`src/rtl/nanov_fetch_pkg.sv`:
```
// nanov_fetch_pkg: shared types and constants for the bit-serial core's fetch
// sequencer.
//   fetch_state_t : sequencer states IDLE -> CMD -> ADDR -> FETCH -> EXEC
//   OP_*          : opcode[6:2] values that need a second execute cycle
//   DEFAULT_READ_CMD : SPI flash "read data" command byte
//   last_cycle()  : index of the final execute cycle for an instruction
package nanov_fetch_pkg;

    typedef enum logic [2:0] {
        IDLE  = 3'd0,
        CMD   = 3'd1,
        ADDR  = 3'd2,
        FETCH = 3'd3,
        EXEC  = 3'd4
    } fetch_state_t;

    localparam logic [4:0] OP_ALU_IMM = 5'b00100;
    localparam logic [4:0] OP_ALU     = 5'b01100;
    localparam logic [4:0] OP_STORE   = 5'b01000;

    localparam logic [7:0] DEFAULT_READ_CMD = 8'h03;

    // Shifts (funct3[1:0]=01 on ALU ops) and stores take two 32-clk cycles;
    // everything else completes in one.
    function automatic logic [2:0] last_cycle(input logic [4:0] op,
                                              input logic [1:0] f3_lo);
        if ((op == OP_ALU_IMM || op == OP_ALU) && f3_lo == 2'b01)
            return 3'd1;
        if (op == OP_STORE)
            return 3'd1;
        return 3'd0;
    endfunction

endpackage

```
`src/rtl/nanov_spi_shifter.sv`:
```
// nanov_spi_shifter: SPI flash link for the fetch sequencer.
// Sends {READ_CMD, addr} MSB-first after a start, then keeps chip select low
// so the flash keeps streaming; receive bits are placed so that a byte-serial,
// MSB-first stream lands as a little-endian 32-bit word.
//   clk, rst    : core clock, async active-high reset
//   start       : begin a new read at addr (cs_n falls on the next edge)
//   abort       : end the current read (cs_n rises on the next edge)
//   sck_run     : clock the flash this cycle
//   addr        : byte address captured on start
//   rx_en/rx_idx: sample spi_miso as stream bit rx_idx this cycle
//   spi_*       : flash pins (mosi, cs_n, SCK gate)
//   rx_word     : receive buffer including this cycle's bit
module nanov_spi_shifter
    import nanov_fetch_pkg::*;
#(
    parameter logic [7:0] READ_CMD = DEFAULT_READ_CMD
) (
    input  logic        clk,
    input  logic        rst,
    input  logic        start,
    input  logic        abort,
    input  logic        sck_run,
    input  logic [23:0] addr,
    input  logic        rx_en,
    input  logic [4:0]  rx_idx,
    input  logic        spi_miso,
    output logic        spi_mosi,
    output logic        spi_cs_n,
    output logic        spi_sck_en,
    output logic [31:0] rx_word
);

    logic [31:0] tx_sr;
    logic [31:0] fetch_buf;
    logic        cs_n_q;

    always_ff @(posedge clk or posedge rst) begin
        if (rst) begin
            cs_n_q    <= 1'b1;
            tx_sr     <= '0;
            fetch_buf <= '0;
        end else begin
            if (abort) begin
                cs_n_q <= 1'b1;
                tx_sr  <= '0;
            end else if (start) begin
                cs_n_q <= 1'b0;
                tx_sr  <= {READ_CMD, addr};
            end else if (sck_run && !cs_n_q) begin
                // Zeros shift in behind the header, so mosi idles low while
                // data streams back.
                tx_sr <= {tx_sr[30:0], 1'b0};
            end
            if (rx_en)
                fetch_buf <= rx_word;
        end
    end

    // Stream bit j is bit (7 - j%8) of byte j/8; byte k belongs at [8k+7:8k].
    always_comb begin
        rx_word = fetch_buf;
        if (rx_en)
            rx_word[{rx_idx[4:3], ~rx_idx[2:0]}] = spi_miso;
    end

    assign spi_cs_n   = cs_n_q;
    assign spi_sck_en = sck_run & ~cs_n_q;
    assign spi_mosi   = tx_sr[31] & ~cs_n_q;

endmodule

```
`src/rtl/nanov_fetch_sequencer.sv`:
```
// nanov_fetch_sequencer: fetches instructions from SPI flash and sequences the
// bit-serial core's execute phase (cycle/counter/shift strobe), redirecting on
// branch at the end of each instruction.
//   clk, rst        : core clock (also flash SCK when gated), async active-high reset
//   spi_*           : flash interface (see nanov_spi_shifter)
//   branch, branch_target : redirect request, sampled only at end of execute
//   instr, cycle, counter, shift_data_out, pc : execute-phase drive to the core
// Build option NANOV_FETCH_PREFETCH_EN: stream the next word during the last
// execute cycle so sequential instructions issue back-to-back.
module nanov_fetch_sequencer
    import nanov_fetch_pkg::*;
#(
    parameter logic [23:0] RESET_ADDR = 24'h000000,
    parameter logic [7:0]  READ_CMD   = DEFAULT_READ_CMD
) (
    input  logic        clk,
    input  logic        rst,
    input  logic        spi_miso,
    output logic        spi_mosi,
    output logic        spi_cs_n,
    output logic        spi_sck_en,
    input  logic        branch,
    input  logic [23:0] branch_target,
    output logic [31:0] instr,
    output logic [2:0]  cycle,
    output logic [4:0]  counter,
    output logic        shift_data_out,
    output logic [23:0] pc
);

`ifdef NANOV_FETCH_PREFETCH_EN
    localparam logic PREFETCH = 1'b1;
`else
    localparam logic PREFETCH = 1'b0;
`endif

    fetch_state_t state;
    logic [4:0]   step;      // bit index within CMD/ADDR/FETCH
    logic [2:0]   last_cyc;
    logic         exec_last;
    logic         exec_end;
    logic         sck_run;
    logic         rx_en;
    logic [4:0]   rx_idx;
    logic [31:0]  rx_word;

    assign last_cyc  = last_cycle(instr[6:2], instr[13:12]);
    assign exec_last = (state == EXEC) && (cycle == last_cyc);
    assign exec_end  = exec_last && (counter == 5'd31);

    // With prefetch the last execute cycle doubles as the fetch of the next
    // word, using counter as the stream bit index.
    assign sck_run = (state == CMD) || (state == ADDR) || (state == FETCH) ||
                     (PREFETCH && exec_last);
    assign rx_en   = (state == FETCH) || (PREFETCH && exec_last);
    assign rx_idx  = (state == FETCH) ? step : counter;

    assign shift_data_out = (state == EXEC) && (instr[6:2] == OP_STORE) &&
                            (cycle == 3'd1);

    nanov_spi_shifter #(.READ_CMD(READ_CMD)) u_spi (
        .clk        (clk),
        .rst        (rst),
        .start      (state == IDLE),
        .abort      (exec_end && branch),
        .sck_run    (sck_run),
        .addr       (pc),
        .rx_en      (rx_en),
        .rx_idx     (rx_idx),
        .spi_miso   (spi_miso),
        .spi_mosi   (spi_mosi),
        .spi_cs_n   (spi_cs_n),
        .spi_sck_en (spi_sck_en),
        .rx_word    (rx_word)
    );

    always_ff @(posedge clk or posedge rst) begin
        if (rst) begin
            state   <= IDLE;
            step    <= '0;
            instr   <= '0;
            cycle   <= '0;
            counter <= '0;
            pc      <= RESET_ADDR;
        end else begin
            case (state)
                IDLE: begin
                    state <= CMD;
                    step  <= '0;
                end
                CMD: begin
                    if (step == 5'd7) begin
                        state <= ADDR;
                        step  <= '0;
                    end else begin
                        step <= step + 5'd1;
                    end
                end
                ADDR: begin
                    if (step == 5'd23) begin
                        state <= FETCH;
                        step  <= '0;
                    end else begin
                        step <= step + 5'd1;
                    end
                end
                FETCH: begin
                    if (step == 5'd31) begin
                        instr   <= rx_word;
                        state   <= EXEC;
                        cycle   <= '0;
                        counter <= '0;
                        step    <= '0;
                    end else begin
                        step <= step + 5'd1;
                    end
                end
                EXEC: begin
                    counter <= counter + 5'd1;
                    if (counter == 5'd31) begin
                        if (cycle < last_cyc) begin
                            cycle <= cycle + 3'd1;
                        end else begin
                            cycle <= '0;
                            if (branch) begin
                                // Redirect restarts the read; the shifter
                                // holds cs_n high through IDLE.
                                pc    <= branch_target & 24'hFFFFFC;
                                state <= IDLE;
                            end else begin
                                pc <= pc + 24'd4;
                                if (PREFETCH)
                                    instr <= rx_word;
                                else
                                    state <= FETCH;
                            end
                        end
                    end
                end
                default: state <= IDLE;
            endcase
        end
    end

endmodule

```
`config.mk`:
```
export PLATFORM = ihp-sg13g2
export DESIGN_NAME = nanov_fetch_sequencer
export DESIGN_NICKNAME = d
export VERILOG_FILES = /design/src/rtl/nanov_fetch_pkg.sv /design/src/rtl/nanov_spi_shifter.sv /design/src/rtl/nanov_fetch_sequencer.sv
export SDC_FILE = /design/constraint.sdc
export NUM_CORES = 1
export LEC_CHECK = 0
export BUFFER_PORTS_ARGS = -buffer_cell sg13g2_buf_1
export CORE_MARGIN = 20
export CORE_UTILIZATION = 58
export DETAILED_ROUTE_END_ITERATION = 10
export PLACE_DENSITY_LB_ADDON = 0.12
export SETUP_SLACK_MARGIN = 0.5
export SKIP_LAST_GASP = 1
export SLEW_MARGIN = 20
export SYNTH_ARGS = -nofsm -noshare
export SYNTH_HDL_FRONTEND = slang
export SYNTH_SLANG_ARGS = --single-unit
```
`constraint.sdc`:
```
create_clock -name clk -period 7.4 [get_ports clk]
set_clock_uncertainty 0.05 [all_clocks]
set_input_delay 0.74 -clock clk [delete_from_list [all_inputs] [get_ports clk]]
set_output_delay 0.74 -clock clk [all_outputs]
set_load 0.05 [all_outputs]
```
# Word level (Yosys, flattened, before mapping)
# Index checks and enable logic that the tools add are counted.
# Widths: inputs -> output; s select.
op_classes:
  order_cmp: 3
  muxes: 34
  bitwise: 5
  reduce_logical: 22
  n_eq_ne: 19
  addsub: 4
ops:
  columns: ["cell", "n"]
  rows:
  - ["$mux 32", 3]
  - ["$mux 3", 12]
  - ["$bwmux 32", 1]
  - ["$mux 5", 5]
  - ["$add 24x3->24 const B", 1]
  - ["$mux 24", 1]
  - ["$pmux 5 s4", 1]
  - ["$eq 5x5->1 const B", 3]
  - ["$pmux 3 s5", 1]
  - ["$add 5x1->5 const B", 2]
  - ["$eq 5x3->1 const B", 2]
  - ["$eq 5x4->1 const B", 2]
  - ["$pmux 5 s2", 1]
  - ["$logic_and 1x1->1", 8]
  - ["$ne 2x1->1 const B", 4]
  - ["$eq 3x1->1 const B", 2]
  - ["$eq 3x2->1 const B", 2]
  - ["$lt 5x6->1 const B", 1]
  - ["$mux 1", 6]
  - ["$pmux 3 s2", 1]
  - ["$reduce_and 3->1", 2]
  - ["$demux 1 s5", 1]
  - ["$ge 5x1->1 const B", 1]
  - ["$reduce_and 5->1", 1]
  - ["17 further kinds", 23]
totals:
  inputBits: 28
  word_cells: 96
  reg_bits: 137

# Longest topological paths before layout
# Gate-level depths: netlist of run 1.
logic_depth:
  ltp_word: 12
  ltp_mapped: 9

# Hierarchy
# Synthesis of run 1 repeated with hierarchy kept, for this count alone.
hier_totals:
  cells_unflattened: 703
  hier_area_um2: 13141.3
modules_own_cells:
  columns: ["module", "area_each_um2", "instances", "cells_per_inst", "seq_area_each_um2"]
  rows:
  - ["nanov_fetch_sequencer", 6682.1, 1, 372, 3331.2]
  - ["nanov_spi_shifter", 6459.2, 1, 331, 3184.3]

# Least setup slack after synthesis of run 1
# Ideal clock, no wire load.
synth_timing:
  path_kind: "reg2out"
  startpoint: "reg instr[2]"
  endpoint: "out shift_data_out"
  arrival_time_ns: 1.172
  path_stages_with_launch: 3
  path_slack_ns: 5.438
  path_cell_list: "dfrbpq_1 > or3_1 > nor4_1"
synth_between:
  elab_chain_len: 3
synth_rtl:
  columns: ["element", "line", "source"]
  rows:
  - ["start: declaration", "nanov_fetch_sequencer.sv:24", "output logic [31:0] instr,"]
  - ["start signal: assignment", "nanov_fetch_sequencer.sv:109", "instr <= rx_word;"]
  - ["start signal: assignment", "nanov_fetch_sequencer.sv:133", "instr <= rx_word;"]
  - ["$eq 5x4->1", "nanov_fetch_sequencer.sv:58", "assign shift_data_out = (state == EXEC) && (instr[6:2] == OP_STORE) &&"]
  - ["$logic_and 1x1->1 (2 in series)", "nanov_fetch_sequencer.sv:58", null]
  - ["end: declaration", "nanov_fetch_sequencer.sv:27", "output logic shift_data_out,"]
# Every way passes these cells.

# Worst setup path after layout of run 1
layout_timing:
  startpoint: "reg state[1]"
  endpoint: "out shift_data_out"
layout_between:
  elab_chain_len: 3
layout_rtl:
  columns: ["element", "line", "source"]
  rows:
  - ["start: declaration", "nanov_fetch_sequencer.sv:37", "fetch_state_t state;"]
  - ["start signal: assignment", "nanov_fetch_sequencer.sv:79", "state <= IDLE;"]
  - ["start signal: assignment", "nanov_fetch_sequencer.sv:88", "state <= CMD;"]
  - ["start signal: assignment", "nanov_fetch_sequencer.sv:93", "state <= ADDR;"]
  - ["$eq 3x3->1", "nanov_fetch_sequencer.sv:58", null]
  - ["$logic_and 1x1->1 (2 in series)", "nanov_fetch_sequencer.sv:58", null]
# Every way passes these cells.

==> results.txt, run 1 <==
Compared with the post-synthesis result, the final layout area differs by 16.1%. The Metal3 wirelength from detailed routing came out at roughly 11 mm. The maximum clock insertion buffer count came out at 3.

The repair_antennas step left the layout with diodes totalling 0. The synthesized design contains 132 register bits. The synthesized design spends more area on one cell type than any other, namely dfrbpq_1. The reported leakage power is between 400 and 500 nW.

The tree is rooted in a buf_8. The count of hold buffers inserted by post-cts repair came out at 0. Setup repair after global routing left no endpoint under its margin. Entering global routing, the biggest net connects 17 pins. The initial antenna violation count is 0. The number of global-route vias before repair came out at roughly 5,700. The required time reported for the critical path endpoint is 6.61 ns. The number of gates resized after CTS is 0. In the final layout, the multi-input gates occupy 0.00504 sq mm. The total length of routed Metal4 wires is between 500 and 600 microns. The critical-path maximum fanout is 8. For this design, the sink count on the clock tree is approximately 130. The number of failing setup endpoints in the final timing report came out at 0. The post-detailed-placement cell area came out at ~0.013 sq mm.

The routed design could run at a clock period as short as roughly 2.3 ns. Dividing the detail-routed via count by the number of cells gives approximately 6.5. The headroom to the max-slew limit came out at 0.750.

The full die area came out at ~0.035 sq mm. The total negative slack came out at 0 ns. In this run the worst hold path is classified as flop to flop. The count of boundary I/O pins is between 90 and 100. Input and output buffers added on the ports amount to 89. The type of destination of the critical path is an output port.

The overall die height came out at between 150 and 200 microns. In the global route stage, overall resource usage came out at 0.0941. Across the placement rows, the number of tap cells is 0. The number of buffers created by CTS is 49. The area taken by flip-flops and latches came out at 0.00647 sq mm.

By area the synthesized netlist is led by dfrbpq_1, mux2_1, a21oi_1, o21ai_1, nand2_1. In this run the post-CTS setup repair buffer count came out at 0. The initial utilization of the core area, before any placement, comes to 0.607. The checks that failed: fanout limit. TritonCTS built the clock tree.

The post-route clock period utilization is 0.309. Detailed routing inserted a total of 5,398 vias. The worst hold margin came out at about 0.23 ns. The wire length after detailed routing came out at roughly 24 mm.

At the pin with the least slew margin, the transition time is about 0.63 ns. The global placement routability congestion is approximately 0.53. The cell area power density is between 100 and 150 mW/mm^2.

The flow ran to the end, but the final reports show violations. The number of H-tree branching levels is 5. The total of fill cells in the finished design is a little over 900. The final cell area excluding filler cells came out at around 0.014 sq mm. The worst-path cell with the longest stage delay is buf_1.

The CTS clock-pin slew for the worst setup and hold paths came out at 0.02 ns. The global-route wire length before repair came out at 37.7 mm. The maximum vdd ir drop is ~2.8 mV. The number of hold-slack violations in the final timing report came out at 0. After detailed routing, the average wire length per cell comes to 28.2 microns. The warning count from the yosys run came out at 1. The cell area after technology mapping is 0.0123 sq mm. The fraction of layout cells with a size suffix above 1 came out at 0.0742. The number of instances in the synthesized netlist came out at 681. The number of nets in the final layout came out at between 800 and 900. The count of TritonRoute iterations in the first routing pass came out at 4. The area share of the largest cell type after synthesis came out at 0.524. For this run the aggregate overflow at the end of global routing stands at 0. The sum of routed wire segments on Metal2 came out at between 10 and 15 mm. The part of the Yosys area used for sequential elements is 0.524. The max-cap check violation count is 0. The post-detailed-route count of antenna-violating nets came out at 0. The clock latency of the later-clocked register in the worst-skew pair is roughly 0.37 ns.

The number of max-fanout violations in the final report is 1. The mean instance size in the synthesized netlist came out at about 18 sq um. The worst stage delay on the critical path is roughly 0.27 ns.

The die width is about 190 microns. The maximum clock frequency is 437 MHz. The data arrival time of the critical path came out at ~1.5 ns. The startpoint type of the worst setup path is a flop. The floorplan has 37 rows. The total power came out at approximately 1.9 mW. The standard cell core area is ~0.020 sq mm. The number of different library cells used by synthesis comes to 36.

The final HPWL from detailed placement came out at between 15 and 20 mm. The number of DRC violations after detailed-routing iteration 0 is 263. The critical path is of the flop to output port type. In the routed design, unresolved DRC markers number 0.

The number of pins exceeding their max-slew limit in the final report is 0. Traced cell by cell, the critical path runs through nor2_2 > nand2_1 > nor4_1 > buf_1.
==> cell type report <==
type,count,area share
clock inverter,4,0.00152
tie,4,0.00203
timing repair buffer,159,0.0805
sequential,132,0.451
inverter,22,0.00836
multi-input combinational,466,0.351
clock buffer,49,0.105
==> critical path, delay by kind of cell, from the launching register on <==
kind          cells  cell delay (ns)
buf+inv           1             0.27
flops             1             0.25
simple gates      3             0.63
==> per-layer routing <==
layer,track usage,share of wire
Metal2,0.230,0.51
Metal3,0.154,0.47
Metal4,0.000393,0.025
Metal5,0,0
==> final timing paths <==
kind / startpoint / to / slack [ns] / cells after the start
min: u_spi.tx_sr[0]$_DFFE_PP0P_ / u_spi.tx_sr[0]$_DFFE_PP0P_ / 0.23 / 2
max in group asynchronous: rst / instr[16]$_DFFE_PP0P_ / 5.16 / 9
min reg2reg: u_spi.tx_sr[0]$_DFFE_PP0P_ / u_spi.tx_sr[0]$_DFFE_PP0P_ / 0.23 / 2
max: state[1]$_DFFE_PP0P_ / shift_data_out / 5.11 / 4
max reg2reg: state[1]$_DFFE_PP0P_ / instr[7]$_DFFE_PP0P_ / 5.37 / 5
min in group asynchronous: rst / counter[1]$_DFFE_PP0P_ / 0.58 / 2
==> placed cells by master, fill, tap and decap left out, types with 4 or more instances in the layout <==
master and n:
a21o_1 5, a21oi_1 68, a22oi_1 8, and2_1 9, buf_1 159, buf_16 16
buf_8 33, dfrbpq_1 132, inv_1 26, mux2_1 90, nand2_1 68, nand2b_1 20
nand3_1 19, nand4_1 10, nor2_1 43, nor2_2 5, nor2b_1 12, nor3_1 20
nor4_1 8, o21ai_1 58, tielo 4
==> kinds of logic (layout without fill, tap and decap cells) <==
| kind of cell | Yosys count | count (layout) | share of synthesized area |
|---|---|---|---|
| other | 1 | 4 | 0.000588 |
| XOR/XNOR | 1 | 1 | 0.00118 |
| buffers and inverters | 82 | 234 | 0.0679 |
| multiplexers | 90 | 90 | 0.132 |
| flip-flops | 132 | 132 | 0.524 |
| AO/OA/AOI/OAI | 143 | 143 | 0.109 |
| AND/OR/NAND/NOR | 232 | 232 | 0.165 |
==> report_power, final <==
| part | internal (mW) | total [mW] | switching (mW) |
|---|---|---|---|
| Combinational | 0.0184 | 0.0594 | 0.0409 |
| Sequential | 0.962 | 0.968 | 0.00669 |
| Clock | 0.641 | 0.905 | 0.263 |
==> registers in the layout (all words and copies together) (netlist names) <==
signal,flops
u_spi.tx_sr,32
cycle,1
counter,5
step,5
pc,22
state,3
u_spi.spi_cs_n,1
instr,32
u_spi.fetch_buf,31
==> synthesized netlist by cell type <==
| master | number |
|---|---|
| nor4_1 | 8 |
| or2_1 | 1 |
| a22oi_1 | 8 |
| nor3_2 | 1 |
| nand4_1 | 10 |
| or4_1 | 2 |
| nor2b_1 | 12 |
| nor3_1 | 20 |
| nor4_2 | 2 |
| a21o_1 | 5 |
| buf_8 | 12 |
| a21oi_2 | 1 |
| nand3_1 | 19 |
| buf_1 | 24 |
| buf_2 | 16 |
| inv_1 | 22 |
| nand2_1 | 68 |
| and3_2 | 2 |
| or3_1 | 1 |
| nor2_2 | 5 |
| nand2b_1 | 20 |
| mux2_1 | 90 |
| a21oi_1 | 68 |
| nand2_2 | 1 |
| and4_1 | 2 |
| and3_1 | 2 |
| a221oi_1 | 3 |
| xnor2_1 | 1 |
| nor2_1 | 43 |
| o21ai_1 | 58 |
| and2_1 | 9 |
| dfrbpq_1 | 132 |
| buf_4 | 8 |
| tielo | 1 |
| and4_2 | 1 |
| nand3b_1 | 3 |
==> per-stage QoR <==
step	util	worst slack (ns)	std cells
2_1_floorplan	-	4.15	684
3_3_place_gp	0.630	4.86	783
3_5_place_dp	0.630	4.79	783
4_1_cts	0.705	5.07	836
5_1_grt	0.705	5.00	836
6_report	0.705	5.11	836
Note: power is estimated with default switching activity, not from simulation.
==> run 2: changes to the inputs <==
--- a/config.mk
+++ b/config.mk
@@ -5,9 +5,10 @@
 export SDC_FILE = /design/constraint.sdc
 export NUM_CORES = 1
 export LEC_CHECK = 0
+export ABC_AREA = 1
 export BUFFER_PORTS_ARGS = -buffer_cell sg13g2_buf_1
 export CORE_MARGIN = 20
-export CORE_UTILIZATION = 58
+export CORE_UTILIZATION = 57
 export DETAILED_ROUTE_END_ITERATION = 10
 export PLACE_DENSITY_LB_ADDON = 0.12
 export SETUP_SLACK_MARGIN = 0.5
==> constraint.sdc (replaced) <==
create_clock -name clk -period 2.4 [get_ports clk]
set_clock_uncertainty 0.05 [all_clocks]
set_input_delay 0.24 -clock clk [delete_from_list [all_inputs] [get_ports clk]]
set_output_delay 0.24 -clock clk [all_outputs]
set_load 0.05 [all_outputs]
==> results.txt, run 2 <==
The total negative slack came out at 0 ns. After synthesis, the most frequently instantiated cells are dfrbpq_1, nor2_1, a21oi_1. Setup repair after global routing could not meet its margin everywhere.

The total of fill cells in the finished design came out at 929. The initial utilization of the core area, before any placement, comes to 0.591. The global-route wire length before repair came out at 36.8 mm. Dividing the detail-routed wire length by the instance count gives 22.8 microns.

No sink is reached through more buffers than the 3 on the longest clock path. The number of max-fanout violations in the final report is 1. The area taken by flip-flops and latches came out at between 0.006 and 0.007 sq mm. The largest net degree at the start of global routing is 17. The number of synthesized register bits came out at 133. The slowest stage of the critical path belongs to the cell nor2_1.

The pre-antenna-repair detailed-routing pass consisted of 5 iterations. The signal on the critical path passes through inv_1 > nor2_1 > inv_1 > nor2_2 > nor2_1 > a21oi_1 > inv_1 > nor2_1 > nand2_1 > a21oi_1 > a21oi_1. The worst stage delay on the critical path came out at roughly 0.38 ns. In the layout the commonest cells are buf_1, dfrbpq_1, nor2_1, a21oi_1, nand2_1. The mean instance size in the synthesized netlist came out at about 15 sq um. The number of global-route vias before repair came out at 5,906. The vias per cell came out at roughly 5.9. In the final layout, the registers with the most flip-flops are instr: 32 flops, u_spi.fetch_buf: 32 flops, u_spi.tx_sr: 32 flops. The number of clock buffers added by TritonCTS is 49. The count of clock tree sinks is between 100 and 150.

Data on the critical path arrives at its endpoint at roughly 2.0 ns. The post-route clock period utilization came out at 0.755. The worst setup path is of the flop to flop kind. The maximum clock frequency is ~550 MHz. The number of pins exceeding their max-slew limit in the final report is 0. The final reports fail on fanout limit. The full die area came out at 0.0340 sq mm. The global placement routability congestion is roughly 0.54. The combined buffer and inverter count along the critical path came out at 3.

The number of hold-slack violations in the final timing report came to 0. The maximum vdd ir drop came out at between 5 and 6 mV. The type of destination of the critical path is a flop. The number of instances in the synthesized netlist came out at around 800. The total length of routed Metal4 wires is around 860 microns. The number of antenna cells inserted came out at 0. The part of the Yosys area used for sequential elements is 0.548.

In the routed design, unresolved DRC markers number 0. In this run the tool buffered the top-level ports with 89 buffer cells. The cell accounting for the most synthesized area is dfrbpq_1. The number of failing setup endpoints in the final timing report came out at 0. The number of nets in the final layout came out at 1,041. The most common cell after layout, fill and taps aside is buf_1.

The CTS clock-pin slew for the worst setup and hold paths came out at roughly 0.030 ns. The count of boundary I/O pins is 96. The transition at the pin with the smallest max-transition slack came out at between 0.4 and 0.5 ns. The total number of vias is 6,045. The most critical setup path has its startpoint at state[0]$_DFFE_PP0P_. The register-to-register setup slack came out at approximately 0.6 ns.

Max-cap violations in this run came to 0. The cell sitting at the root of the clock tree is a buf_8. In the post-synthesis netlist, the biggest area contributors are dfrbpq_1, a21oi_1, nor2_1, o21ai_1, nand2_1. The reported leakage power is approximately 440 nW. The required time reported for the critical path endpoint came out at 2.57 ns. The worst register-to-register path ends at instr[2]$_DFFE_PP0P_.

Detailed placement ended at an HPWL of around 17 mm. The initial antenna violation count was 0. On the critical path the largest part of the delay comes from simple AND/OR/NAND/NOR gates. The launch instance of the worst register-to-register path is state[0]$_DFFE_PP0P_. The headroom to the max-slew limit is 0.812.

In the post-synthesis netlist, the cell with the most instances is dfrbpq_1. The multi-input combinational cells in the finished layout cover a total of 0.00457 sq mm. The share of synthesized area in the top cell type comes to 0.548. The most critical setup path has its endpoint at instr[2]$_DFFE_PP0P_.

In this run the number of cells on the critical path is 11. The number of rows in the core area came out at 37. The floorplan step set the die height to ~180 microns.

TritonCTS built the clock tree. The detailed router finished its first iteration with between 300 and 400 violations. The number of distinct library cells after synthesis is 25. The wire length after detailed routing came out at approximately 23 mm.

The clock latency of the later-clocked register in the worst-skew pair is approximately 0.36 ns. The die width came out at about 180 microns. The minimum period implied by the final worst setup slack came out at around 1.8 ns. The cell area power density is between 400 and 500 mW/mm^2. The worst hold margin came out at approximately 0.01 ns.

The H-tree generated during clock tree synthesis spans 5 levels. The core region is about 0.020 sq mm. The area growth from synthesis to layout is 23.9%. During tapcell insertion the tool placed 0 well taps.

The cell area after technology mapping came out at roughly 0.012 sq mm. The run finished, with violations left. The worst setup path is launched from a flop. Of the cells placed in the final design, the portion with a size suffix greater than 1 is 0.0896. The sum of routed wire segments on Metal2 came out at ~12 mm. Of all nets on the critical path, the largest fanout is 8. The total congestion overflow came out at 0.

For this run, the leading register cell type out of synthesis is dfrbpq_1. The warning count from the yosys run came out at 1. For this run, the total global-route usage over all layers was measured as 0.0914. After detailed routing, the Metal3 layer carries about 9.9 mm of wire. The post-detailed-route count of antenna-violating nets is 0. The count of cells along the worst register-to-register path is 11. The worst hold path belongs to the class input port to flop.
-- run 2: worst min path at each step --
stage	start	endpoint	cells after the start
final	branch_target[9]	pc[9]$_DFFE_PP0P_	3
after global routing	branch_target[2]	pc[2]$_DFFE_PP0P_	3
after detailed placement	instr[27]$_DFFE_PP0P_	instr[27]$_DFFE_PP0P_	2
after CTS	branch_target[9]	pc[9]$_DFFE_PP0P_	3
after global placement	u_spi.tx_sr[0]$_DFFE_PP0P_	u_spi.tx_sr[0]$_DFFE_PP0P_	1
after floorplan	u_spi.tx_sr[0]$_DFFE_PP0P_	u_spi.tx_sr[0]$_DFFE_PP0P_	1
-- run 2: cells by family after synthesis --
family	count (synthesis)	share of synthesized area
XOR/XNOR	10	0.0122
AO/OA/AOI/OAI	218	0.170
other	1	0.000610
buffers and inverters	138	0.0712
AND/OR/NAND/NOR	302	0.199
flip-flops	133	0.548
-- run 2: metal layers --
layer	part of all wire	track usage	up-vias
Metal5	0.0013	0	-
Metal4	0.037	0.00107	4
Metal3	0.43	0.135	175
Metal2	0.53	0.242	2717
Metal1	-	-	3149
-- run 2: through the flow --
| step | area, sq um | total power [mW] | cells | setup WS (ns) | utilization |
|---|---|---|---|---|---|
| floorplan | 11900 | 3.23 | 805 | 0.392 | - |
| global placement | 12800 | 3.29 | 927 | 0.362 | 0.636 |
| detailed placement | 12800 | 3.30 | 927 | 0.302 | 0.636 |
| CTS | 14600 | 6.08 | 1004 | 0.491 | 0.725 |
| global route | 14700 | 6.22 | 1016 | 0.414 | 0.732 |
| finish | 14700 | 6.07 | 1016 | 0.587 | 0.732 |
-- run 2: final cells by class --
cell class	count	share of cell area
clock inverter	5	0.00185
timing repair buffer	199	0.105
multi-input combinational	530	0.310
sequential	133	0.443
clock buffer	49	0.102
inverter	96	0.0362
tie	4	0.00197
-- run 2: worst min-delay path, cell delays in order --
cell and delay, ns:
buf_1 0.05, nor2_1 0.06, a21oi_1 0.03
-- run 2: repair_timing --
item                                   CTS  global route
gates cloned                             0             0
hold buffers                             9             0
setup endpoints to repair               21           101
endpoints found under the hold margin    9             0
resized for setup                        4            19
pin swaps                                9            11
setup buffers                           14            12
-- run 2: where the power goes --
| part | total [mW] | switching [mW] | internal (mW) |
|---|---|---|---|
| clock network | 2.78 | 0.799 | 1.98 |
| logic | 0.244 | 0.177 | 0.0668 |
| registers | 3.05 | 0.0301 | 3.02 |
==> run 3: changes to the inputs <==
--- a/config.mk
+++ b/config.mk
@@ -5,10 +5,10 @@
 export SDC_FILE = /design/constraint.sdc
 export NUM_CORES = 1
 export LEC_CHECK = 0
-export ABC_AREA = 1
+export ABC_AREA = 0
 export BUFFER_PORTS_ARGS = -buffer_cell sg13g2_buf_1
 export CORE_MARGIN = 20
-export CORE_UTILIZATION = 57
+export CORE_UTILIZATION = 58
 export DETAILED_ROUTE_END_ITERATION = 10
 export PLACE_DENSITY_LB_ADDON = 0.12
 export SETUP_SLACK_MARGIN = 0.5
==> constraint.sdc (replaced) <==
create_clock -name clk -period 1.85 [get_ports clk]
set_clock_uncertainty 0.05 [all_clocks]
set_input_delay 0.185 -clock clk [delete_from_list [all_inputs] [get_ports clk]]
set_output_delay 0.185 -clock clk [all_outputs]
set_load 0.05 [all_outputs]
==> results.txt, run 3 (synthesis gave the netlist of run 1 again) <==
The transition at the pin with the smallest max-transition slack is 0.263 ns. The total congestion overflow is 0. The maximum clock insertion buffer count came out at 3. 0 antenna diodes ended up in the layout. After detailed routing, the number of remaining DRC violations is 0.

The min-delay analysis places its worst path in the category input port to flop. The count of TritonRoute iterations in the first routing pass came out at 4. The largest registers in the layout are instr: 32 flops, u_spi.tx_sr: 32 flops, u_spi.fetch_buf: 31 flops. TritonCTS built the clock tree. Walking the worst path, the cells encountered are or3_1 > nor4_2 > buf_8. The final HPWL from detailed placement came out at 18.1 mm. In this run the worst path has a maximum fanout of 4. The global-route wire length before repair came out at about 40 mm. The area growth from synthesis to layout came out at 25.4%. The starting density of the core came out at 0.607. The critical path starts at instr[6]$_DFFE_PP0P_. The initialized floorplan defines 37 standard-cell rows. The slowest stage of the critical path is the nor4_2 cell. The total of fill cells in the finished design came out at 800. The count of clock tree sinks is roughly 130. The data arrival time of the critical path came out at between 1 and 1.5 ns. For this run, the slowest stage of the critical path takes between 0.2 and 0.25 ns. The total negative slack came out at 0 ns. Leaving out fill and tap cells, the most frequent cell in the layout is buf_1. The total number of vias came out at 5,843.

The number of max-fanout violations in the final report came out at 1. The full die area came out at 0.0346 sq mm. The initial antenna violation count is 0. Entering global routing, the biggest net connects 17 pins. Power spread over the standard cell area amounts to roughly 500 mW/mm^2. Static timing analysis puts the maximum clock frequency at roughly 750 MHz. The worst setup path is launched from a flop. The headroom to the max-slew limit came out at 0.895.

The number of nets in the final layout came out at 944. The worst setup path is of the flop to output port kind. In this design, the largest share of critical-path delay is due to simple AND/OR/NAND/NOR gates. The clock latency of the later-clocked register in the worst-skew pair came out at roughly 0.37 ns.

In this run the most critical hold path is launched from branch_target[12]. After the first detailed-routing iteration, the DRC count stood at between 300 and 400. 96 I/O pins were placed. The launch instance of the worst register-to-register path is pc[7]$_DFFE_PP0P_.

In the final routing, the length of wire on Metal2 measures 13.3 mm. The max-cap check violation count came out at 0. The clock root buffer master is buf_8. The CTS clock-pin slew for the worst setup and hold paths is approximately 0.02 ns.

For the finished layout, the period the worst path requires is about 1.3 ns. The worst setup path is captured at an output port. The post-detailed-route count of antenna-violating nets came out at 0. The required time reported for the critical path endpoint came out at 1.62 ns. After routing the design area is 0.0155 sq mm. In this run, CTS created clock tree buffers numbering 49.

The standard cell core area is approximately 0.020 sq mm. The fraction of layout cells with a size suffix above 1 is 0.165. The all-layer global routing usage came out at 0.0998. The clock tree synthesis step divided the H-tree into 5 levels. The vias per cell came out at 6.35. The top cell types in the final layout, fill and taps aside, are buf_1, dfrbpq_1, mux2_1, nand2_1, a21oi_1. The number of pins exceeding their max-slew limit in the final report is 0. The checks that failed: fanout limit. Dividing the final minimum period by the clock period gives 0.722. Across the VDD grid, the largest voltage drop is between 8 and 9 mV. The number of hold-slack violations in the final timing report is 0.

The die is 186 microns tall. The number of global-route vias before repair came out at about 5,700. The post-detailed-placement cell area came out at about 0.013 sq mm. The Metal3 wirelength from detailed routing is approximately 11 mm. Setup repair after global routing could not meet its margin everywhere. The reported leakage power came out at 435 nW.

The die width is approximately 190 microns. The global placement routability congestion is roughly 0.52. For this block, the routed nets add up to roughly 26 mm of wire. The tap cell count is 0.

The run finished, with violations left. After detailed routing, the Metal4 layer carries around 860 microns of wire. The number of failing setup endpoints in the final timing report came out at 0.

The count of port buffers added during placement is 89. The average wire per standard cell came out at around 28 microns. The combined buffer and inverter count along the critical path is 1.
## run 3: cell types whose count changed in the layout (fill, tap and decap cells not counted), moves of 17 or more
cell,before,now
nand3_1,37,19
o21ai_1,92,58
nor2_1,124,40
a21oi_1,109,65
nand2b_1,2,19
inv_1,95,25
dfrbpq_2,5,24
mux2_1,0,90
dfrbpq_1,128,108
nand2_1,103,66
## run 3: path summary, 6_finish.rpt
| check | end | slack [ns] | depth (start not counted) |
|---|---|---|---|
| min reg2reg | pc[3]$_DFFE_PP0P_ | 0.25 | 2 |
| min | pc[12]$_DFFE_PP0P_ | 0.02 | 3 |
| max | shift_data_out | 0.51 | 3 |
| max reg2reg | pc[23]$_DFFE_PP0P_ | 0.54 | 6 |
| min in group asynchronous | pc[23]$_DFFE_PP0P_ | 0.03 | 2 |
| max in group asynchronous | u_spi.tx_sr[6]$_DFFE_PP0P_ | 1.20 | 4 |
## run 3: repair_timing
| item | CTS | global route |
|---|---|---|
| endpoints found under the hold margin | 5 | 0 |
| setup buffers | 21 | 39 |
| hold buffers | 5 | 0 |
| pin swaps | 11 | 17 |
| endpoints found under the setup margin | 106 | 105 |
| gates resized for setup | 35 | 37 |
## run 3: cell type report
class,instances,area [sq um],area share
Clock buffer,51,1520,0.0981
Clock inverter,4,21.8,0.00141
Inverter,22,125,0.00809
Multi-Input combinational cell,466,5170,0.334
Sequential cell,132,6510,0.420
Tie cell,4,29.0,0.00187
Timing Repair Buffer,241,2110,0.137
## run 3: stage by stage
| stage | setup slack (ns) | hold slack (ns) | utilization | total power, mW | cells |
|---|---|---|---|---|---|
| 2_1_floorplan | 0.486 | 0.208 | - | 4.07 | 684 |
| 3_3_place_gp | 0.358 | 0.219 | 0.642 | 4.14 | 800 |
| 3_5_place_dp | 0.334 | 0.251 | 0.642 | 4.15 | 800 |
| 4_1_cts | 0.450 | 0.00239 | 0.740 | 7.78 | 881 |
| 5_1_grt | 0.457 | 0.0144 | 0.761 | 7.95 | 920 |
| 6_report | 0.514 | 0.0241 | 0.761 | 7.77 | 920 |
## run 3: metal layers
layer | up-vias | GRT usage | part of all wire
Metal2 | 2708 | 0.252 | 0.52
Metal4 | 2 | 0 | 0.034
Metal1 | 2950 | - | -
Metal3 | 183 | 0.158 | 0.45
Metal5 | - | 0 | 0.00043
## run 3: worst register-to-register path: stages (launching register included)
cell and delay (ns):
dfrbpq_2 0.22, and4_1 0.18, nand3_1 0.11, buf_2 0.11, nor4_2 0.16, mux2_1 0.20
a221oi_1 0.13
## run 3: where the power goes
group          switching, mW  internal [mW]  total, mW
sequential            0.0294           3.85       3.88
combinational          0.171         0.0836      0.255
clock                   1.06           2.58       3.64
total                   1.26           6.51       7.77
